## src/rtl/spiker_result_sequencer.sv

```systemverilog
// Sequences one spiker-core run: launches the core, waits for its result (with timeout),
// then streams the captured result into N_REG hw2reg words, one word per cycle.
module spiker_result_sequencer #(
  parameter int WIDTH      = 32,
  parameter int N_REG      = 24,
  parameter int DATA_WIDTH = 768,
  parameter int TIMEOUT    = 65535
) (
  input  logic                               clk_i,
  input  logic                               rst_ni,
  input  logic                               start_i,
  input  logic                               clr_done_i,
  output logic                               core_start_o,
  input  logic                               core_done_i,
  input  logic [DATA_WIDTH-1:0]              core_result_i,
  output logic                               wr_en_o,
  output logic [((N_REG > 1) ? $clog2(N_REG) : 1)-1:0] wr_idx_o,
  output logic [WIDTH-1:0]                   wr_data_o,
  output logic                               busy_o,
  output logic                               done_o,
  output logic                               error_o
);

  localparam int IW = (N_REG > 1) ? $clog2(N_REG) : 1;
  localparam int CW = $clog2(TIMEOUT + 1);
  localparam logic [CW-1:0] CNT_LAST = CW'(TIMEOUT - 1);
  localparam logic [IW-1:0] IDX_LAST = IW'(N_REG - 1);

  typedef enum logic [1:0] {
    S_IDLE   = 2'd0,
    S_LAUNCH = 2'd1,
    S_RUN    = 2'd2,
    S_WRITE  = 2'd3
  } state_e;

  state_e                  state_q, state_d;
  logic [CW-1:0]           cnt_q, cnt_d;
  logic [IW-1:0]           idx_q, idx_d;
  logic [IW-1:0]           idx_nxt;
  logic [DATA_WIDTH-1:0]   hold_q, hold_d;
  logic                    core_start_q, core_start_d;
  logic                    wr_en_q, wr_en_d;
  logic [IW-1:0]           wr_idx_q, wr_idx_d;
  logic [WIDTH-1:0]        wr_data_q, wr_data_d;
  logic                    busy_q, busy_d;
  logic                    done_q, done_d;
  logic                    error_q, error_d;

  // Next-state and registered-output computation; write outputs are pre-computed one cycle ahead.
  always_comb begin
    state_d      = state_q;
    cnt_d        = cnt_q;
    idx_d        = idx_q;
    hold_d       = hold_q;
    core_start_d = 1'b0;
    wr_en_d      = 1'b0;
    wr_idx_d     = {IW{1'b0}};
    wr_data_d    = {WIDTH{1'b0}};
    error_d      = error_q;
    idx_nxt      = idx_q + IW'(1);

    if (clr_done_i) begin
      done_d = 1'b0;
    end else begin
      done_d = done_q;
    end

    case (state_q)
      S_IDLE: begin
        if (start_i) begin
          state_d      = S_LAUNCH;
          core_start_d = 1'b1;
          done_d       = 1'b0;
          error_d      = 1'b0;
        end else begin
          state_d = S_IDLE;
        end
      end
      S_LAUNCH: begin
        cnt_d   = {CW{1'b0}};
        state_d = S_RUN;
      end
      S_RUN: begin
        // A completion on the timeout cycle still counts as success.
        if (core_done_i) begin
          hold_d    = core_result_i;
          idx_d     = {IW{1'b0}};
          state_d   = S_WRITE;
          wr_en_d   = 1'b1;
          wr_idx_d  = {IW{1'b0}};
          wr_data_d = core_result_i[WIDTH-1:0];
        end else if (cnt_q == CNT_LAST) begin
          error_d = 1'b1;
          state_d = S_IDLE;
        end else begin
          cnt_d = cnt_q + CW'(1);
        end
      end
      S_WRITE: begin
        if (idx_q == IDX_LAST) begin
          state_d = S_IDLE;
          done_d  = 1'b1;
        end else begin
          idx_d     = idx_nxt;
          wr_en_d   = 1'b1;
          wr_idx_d  = idx_nxt;
          wr_data_d = hold_q[int'(idx_nxt)*WIDTH +: WIDTH];
        end
      end
      default: begin
        state_d = S_IDLE;
      end
    endcase

    busy_d = (state_d != S_IDLE);
  end

  // State and output registers.
  always_ff @(posedge clk_i or negedge rst_ni) begin
    if (!rst_ni) begin
      state_q      <= S_IDLE;
      cnt_q        <= {CW{1'b0}};
      idx_q        <= {IW{1'b0}};
      hold_q       <= {DATA_WIDTH{1'b0}};
      core_start_q <= 1'b0;
      wr_en_q      <= 1'b0;
      wr_idx_q     <= {IW{1'b0}};
      wr_data_q    <= {WIDTH{1'b0}};
      busy_q       <= 1'b0;
      done_q       <= 1'b0;
      error_q      <= 1'b0;
    end else begin
      state_q      <= state_d;
      cnt_q        <= cnt_d;
      idx_q        <= idx_d;
      hold_q       <= hold_d;
      core_start_q <= core_start_d;
      wr_en_q      <= wr_en_d;
      wr_idx_q     <= wr_idx_d;
      wr_data_q    <= wr_data_d;
      busy_q       <= busy_d;
      done_q       <= done_d;
      error_q      <= error_d;
    end
  end

  assign core_start_o = core_start_q;
  assign wr_en_o      = wr_en_q;
  assign wr_idx_o     = wr_idx_q;
  assign wr_data_o    = wr_data_q;
  assign busy_o       = busy_q;
  assign done_o       = done_q;
  assign error_o      = error_q;

endmodule

```

## config.mk

```make
export PLATFORM = ihp-sg13g2
export DESIGN_NAME = spiker_result_sequencer
export DESIGN_NICKNAME = d
export VERILOG_FILES = /design/src/rtl/spiker_result_sequencer.sv
export SDC_FILE = /design/constraint.sdc
export NUM_CORES = 2
export LEC_CHECK = 0
export ABC_AREA = 0
export CAP_MARGIN = 20
export CORE_ASPECT_RATIO = 1.1
export CORE_MARGIN = 17
export CORE_UTILIZATION = 46
export CTS_BUF_LIST = sg13g2_buf_8
export CTS_CLUSTER_DIAMETER = 100
export DETAILED_ROUTE_END_ITERATION = 10
export DONT_BUFFER_PORTS = 1
export PLACE_DENSITY = 0.62
export SYNTH_ARGS = -nofsm -noshare
export SYNTH_HDL_FRONTEND = slang
export SYNTH_SLANG_ARGS = --single-unit
```

## constraint.sdc

```tcl
create_clock -name clk_i -period 2.45 [get_ports clk_i]
set_clock_uncertainty 0.1 [all_clocks]
set_input_delay 0 -clock clk_i [delete_from_list [all_inputs] [get_ports clk_i]]
set_output_delay 0 -clock clk_i [all_outputs]
set_load 0.005 [all_outputs]
```

Yosys cells after proc, flatten, opt, wreduce, memory -nomap -nowiden
Index checks and enable logic that the tools add are counted.

Output and inout bits: 42. Input bits: 773. Register bits: 833. Word-level logic and storage cells: 63.

Reductions and logical operators: 9. Equal/unequal tests: 11. Muxes and demuxes: 29. Add/sub/neg operators: 2. Shifts and indexed selects: 1.

Operator list (number): $shiftx A768 B11 Y32 (1); $mux W32 (2); $pmux W32 S2 (1); $mux W16 (2); $pmux W16 S2 (1); $mux W5 (4); $add A16 B1 Y16 const B (1); $eq A16 B16 Y1 const B (1); $ne A2 B2 Y1 const B (6); $mux W1 (11); $pmux W5 S2 (1); $pmux W2 S4 (1); $reduce_bool A2 Y1 (4); $mux W2 (3); $pmux W1 S2 (3); $reduce_and A3 Y1 (2); $add A5 B1 Y5 const B (1); $eq A5 B5 Y1 const B (1); $eq A2 B2 Y1 const B (2); $reduce_and A4 Y1 (1); $eq A2 B1 Y1 const B (1); $logic_not A2 Y1 (1); $reduce_and A2 Y1 (1).

Longest topological paths before layout
Depth after elaboration: 5. Depth in mapped cells: 10. Gate-level depth less buffers: 5.

Worst setup path before layout
No wires, ideal clock.

Path type: register to register. Start point: register idx_q[3]. End point: register wr_data_q[12] (netlist: wr_data_o[12]). Library setup time: 0.123 ns. Clock period less this slack: 1.298 ns. Stages on the path, launching flop included: 11. Arrival time: 1.075 ns. Data required time: 2.227 ns. Buffers on the path: 5. Slack: 1.152 ns. Path through: dfrbpq_1 > buf_16 > nand4_1 > buf_8 > or2_1 > buf_4 > and3_2 > buf_8 > buf_16 > o21ai_1 > o21ai_1.

Word-level cells in the longest chain between the ends: 4. Elaborated cells on any way between the ends: 5. Classes of those cells: add/sub (1); eq/ne (1); shift (1); mux (2).

RTL lines: from (decl) (line 38) `logic [IW-1:0] idx_q, idx_d;`; from (signal assigned) (line 123) `idx_q <= {IW{1'b0}};`; from (signal assigned) (line 135) `idx_q <= idx_d;`; $add A5 B1 Y5 (line 60) `idx_nxt = idx_q + IW'(1);`; $shiftx A768 B11 Y32 (line 107) `wr_data_d = hold_q[int'(idx_nxt)*WIDTH +: WIDTH];`; $mux W32 * (line 100) `if (idx_q == IDX_LAST) begin`; $pmux W32 S2 * (line 68) `case (state_q)`; named net wr_data_d[12] (line 44) `logic [WIDTH-1:0] wr_data_q, wr_data_d;`; to (signal assigned) (line 128) `wr_data_q <= {WIDTH{1'b0}};`; to (signal assigned) (line 140) `wr_data_q <= wr_data_d;`; to (decl) (line 44).

Mark *: on every way through the listed nets, which the timed path passes. The rest lies on a longest branch. A chain may end at the register's enable or synchronous reset.

Final worst setup path
Start point: register state_q[1]. End point: register hold_q[550].

Word-level cells in the longest chain between the ends: 2.

RTL lines: from (decl) (line 36) `state_e state_q, state_d;`; from (signal assigned) (line 133) `state_q <= state_d;`; $eq A2 B2 Y1 (line 68); $reduce_and A2 Y1 (no source line); to (signal assigned) (line 124) `hold_q <= {DATA_WIDTH{1'b0}};`; to (signal assigned) (line 136) `hold_q <= hold_d;`; to (decl) (line 40) `logic [DATA_WIDTH-1:0] hold_q, hold_d;`.

No other way between the ends.

==> results.yml <==
placed_design:
  numPortBuffers: 0
  gp_congestion: 0.6185
  dp_hpwl_mm: 160.6
  place_ws_ns: 0.3186
clocking:
  path_clk_slew_ns: 0.04
  cts_tree: "done"
  clockBufferDepth: 3
  clk_latency_ns: 0.43
  root_buffer: "buf_8"
  postCtsSetupRepairBufs: 0
  cts.htree.levels: 4
  clock_sinks: 833
  cts_buffers: 123
synthesis:
  synth-seq-area-share_pct: 56.18
  syn-instance-count: 2774
  syn_nets: 3547
  ys_ff_latch: 833
  yosys_warnings: 1
  yosysUniqueCellTypes: 35
  postSynthAreaPerCell_um2: 26.19
  syn_area_mm2: 0.07264
sta:
  post-route-period-util_pct: 95.58
  slew_viol_final: 0
  slew_headroom_pct: 81.27
  drv_fanout: 1
  setup_slack_ns: 0.1084
  hold_violations: 151
  worst_pin_slew_ns: 0.4696
  setup_viol: 0
  finalCriticalPeriod_ns: 2.342
  fmax_ghz: 0.4271
  hold-worst-slack_ns: -0.4117
run_status:
  run_status: "finished, violations left"
  violations: "hold timing, fanout limit"
setup_path:
  worstPathArrival_ns: 2.54
  critPathLaunchType: "flop"
  required_ns: 2.64
  crit_fanout: 8
  path_class: "reg2reg"
  endpoint_kind: "flop"
  r2r_setup_slack_ns: 0.11
finish:
  area_growth_pct: 33.19
  fillers: 6813
  multiInputGateArea_mm2: 0.02616
  layout_common_cells: "dlygate4sd3_1, mux2_1, dfrbpq_1"
  finalNetCount: 5312
  drive_gt1_share_pct: 4.113
  diodes: 0
  seq_area_mm2: 0.04081
  layout_commonest_cell: "dlygate4sd3_1"
routing:
  first_pass_iters: 5
  dr_wl_metal4_mm: 9.709
  totalWireLength_mm: 223.6
  num_vias: 31700
  wl_metal2_mm: 113.9
  route.detailed.wl_per_inst_um: 49.18
  wl_metal3_mm: 99.69
  drtAntennaViolNets: 0
  drc: 0
  routed_via_density: 6.971
  drt-initial-drc-count: 2531
hold_path:
  hold_path.class: "in2async"
grt:
  grt_pass1_vias: 29500
  grt_max_degree: 69
  overflow: 0
  antenna_found_initial: 4
  grtUsageTotal_pct: 13.61
  grt_pass1_wl_mm: 275.4
power:
  p_leak_nw: 4726
  vdd_drop_max_uv: 17330
  power_density_mw_per_mm2: 652.8
floorplanning:
  io_pins: 815
  core-area_mm2: 0.1558
  die_h_um: 450.8
  dieArea_mm2: 0.1861
  row_count: 109
  tapCellCount: 0
  die_w_um: 412.9
  initial_utilization_pct: 46.61
job:
  cap_viol_max_count: 0
-- sequential cells by signal, summed over array words and instances (netlist names) --
signal and count:
busy_o 1, cnt_q 16, core_start_o 1, done_o 1
error_o 1, hold_q 768, idx_q 5, state_q 2
wr_data_o 32, wr_en_o 1, wr_idx_o 5
-- through the flow --
stage	setup TNS [ns]	cell area [um^2]	std cells	power, W	util, %
finish	0	96750	4547	0.06316	62.08
global route	-0.02580	96750	4547	0.06541	62.08
CTS	0	84360	3788	0.05742	54.13
detailed placement	0	70920	3022	0.04648	45.50
global placement	0	70920	3022	0.04612	45.50
floorplan	0	72640	2774	0.04262	-
-- metal layers --
layer	vias up	GRT usage, %	part of all wire, %
Metal2	15920	31.56	51
Metal4	24	0.7008	4.3
Metal3	1145	22.98	45
Metal5	-	0.03448	0.13
Metal1	14610	-	-
-- report_power, final --
part | internal (W) | switching, W | total (W)
clock | 0.00391 | 0.00365 | 0.00756
combinational | 0.0158 | 0.00926 | 0.0251
sequential | 0.0275 | 0.00299 | 0.0305
-- critical path, stage by stage (launching register included) --
cell and delay [ns]:
dfrbpq_1 0.19, nor2b_1 0.17, and2_1 0.24, buf_4 0.19, buf_1 0.20, buf_1 0.16
buf_1 0.28, mux2_1 0.26, dlygate4sd3_1 0.44
-- what timing repair did --
item | in CTS | in global routing
hold buffers | 633 | 759
endpoints found under the setup margin | 0 | 0
resized for setup | 0 | 0
hold endpoints to repair | 885 | 554
-- layout make-up --
cell class                      count  area share (%)
Clock buffer                      130           3.169
Timing Repair Buffer             1890           27.50
Multi-Input combinational cell   1679           27.04
Clock inverter                      3         0.03751
Inverter                           12         0.06751
Sequential cell                   833           42.18
-- synth_stat cells --
cell | number | area share [%]
mux2_1 | 928 | 23
dfrbpq_1 | 833 | 56
o21ai_1 | 203 | 2.5
a22oi_1 | 137 | 2.0
a21oi_1 | 133 | 1.7
buf_2 | 70 | 0.87
mux4_1 | 64 | 3.4
buf_16 | 63 | 3.9
a221oi_1 | 60 | 1.2
buf_8 | 58 | 1.9
buf_4 | 43 | 0.86
nor2b_1 | 36 | 0.45
nand2_1 | 26 | 0.26
nor2_1 | 19 | 0.19
buf_1 | 16 | 0.16
and2_1 | 13 | 0.16
inv_1 | 12 | 0.090
nand2b_1 | 8 | 0.10
nand4_1 | 8 | 0.12
nand3_1 | 6 | 0.075
xor2_1 | 6 | 0.12
a21o_1 | 5 | 0.087
nor3_1 | 4 | 0.050
or3_1 | 4 | 0.070
xnor2_1 | 4 | 0.080
nand3b_1 | 3 | 0.052
or2_1 | 3 | 0.037
nor4_2 | 2 | 0.060
a21oi_2 | 1 | 0.020
and3_1 | 1 | 0.017
and3_2 | 1 | 0.017
nand2_2 | 1 | 0.015
nand2b_2 | 1 | 0.020
nor2_2 | 1 | 0.015
nor4_1 | 1 | 0.015
-- cell families (layout without fill, tap and decap cells) --
group                     after synthesis  in the layout  synth area share, %
AOI/OAI and AO/OA                     539            539                7.549
and+or+nand+nor                       138            138                1.726
DFF                                   833            833                56.18
muxes                                 992            992                26.54
buffers and inverters                 262           2035                7.801
xor gates and xnor gates               10             10               0.1998
-- final timing paths --
check	from	endpoint	cells past startpoint
min in group clk_i	core_result_i[31]	hold_q[31]	1
max reg2reg	state_q[1]	hold_q[550]	8
max	state_q[1]	hold_q[550]	8
min	rst_ni	hold_q[737]	0
min reg2reg	cnt_q[14]	cnt_q[14]	2
max in group asynchronous	rst_ni	hold_q[679]	7
No activity file was read; power rests on OpenSTA's default activity.
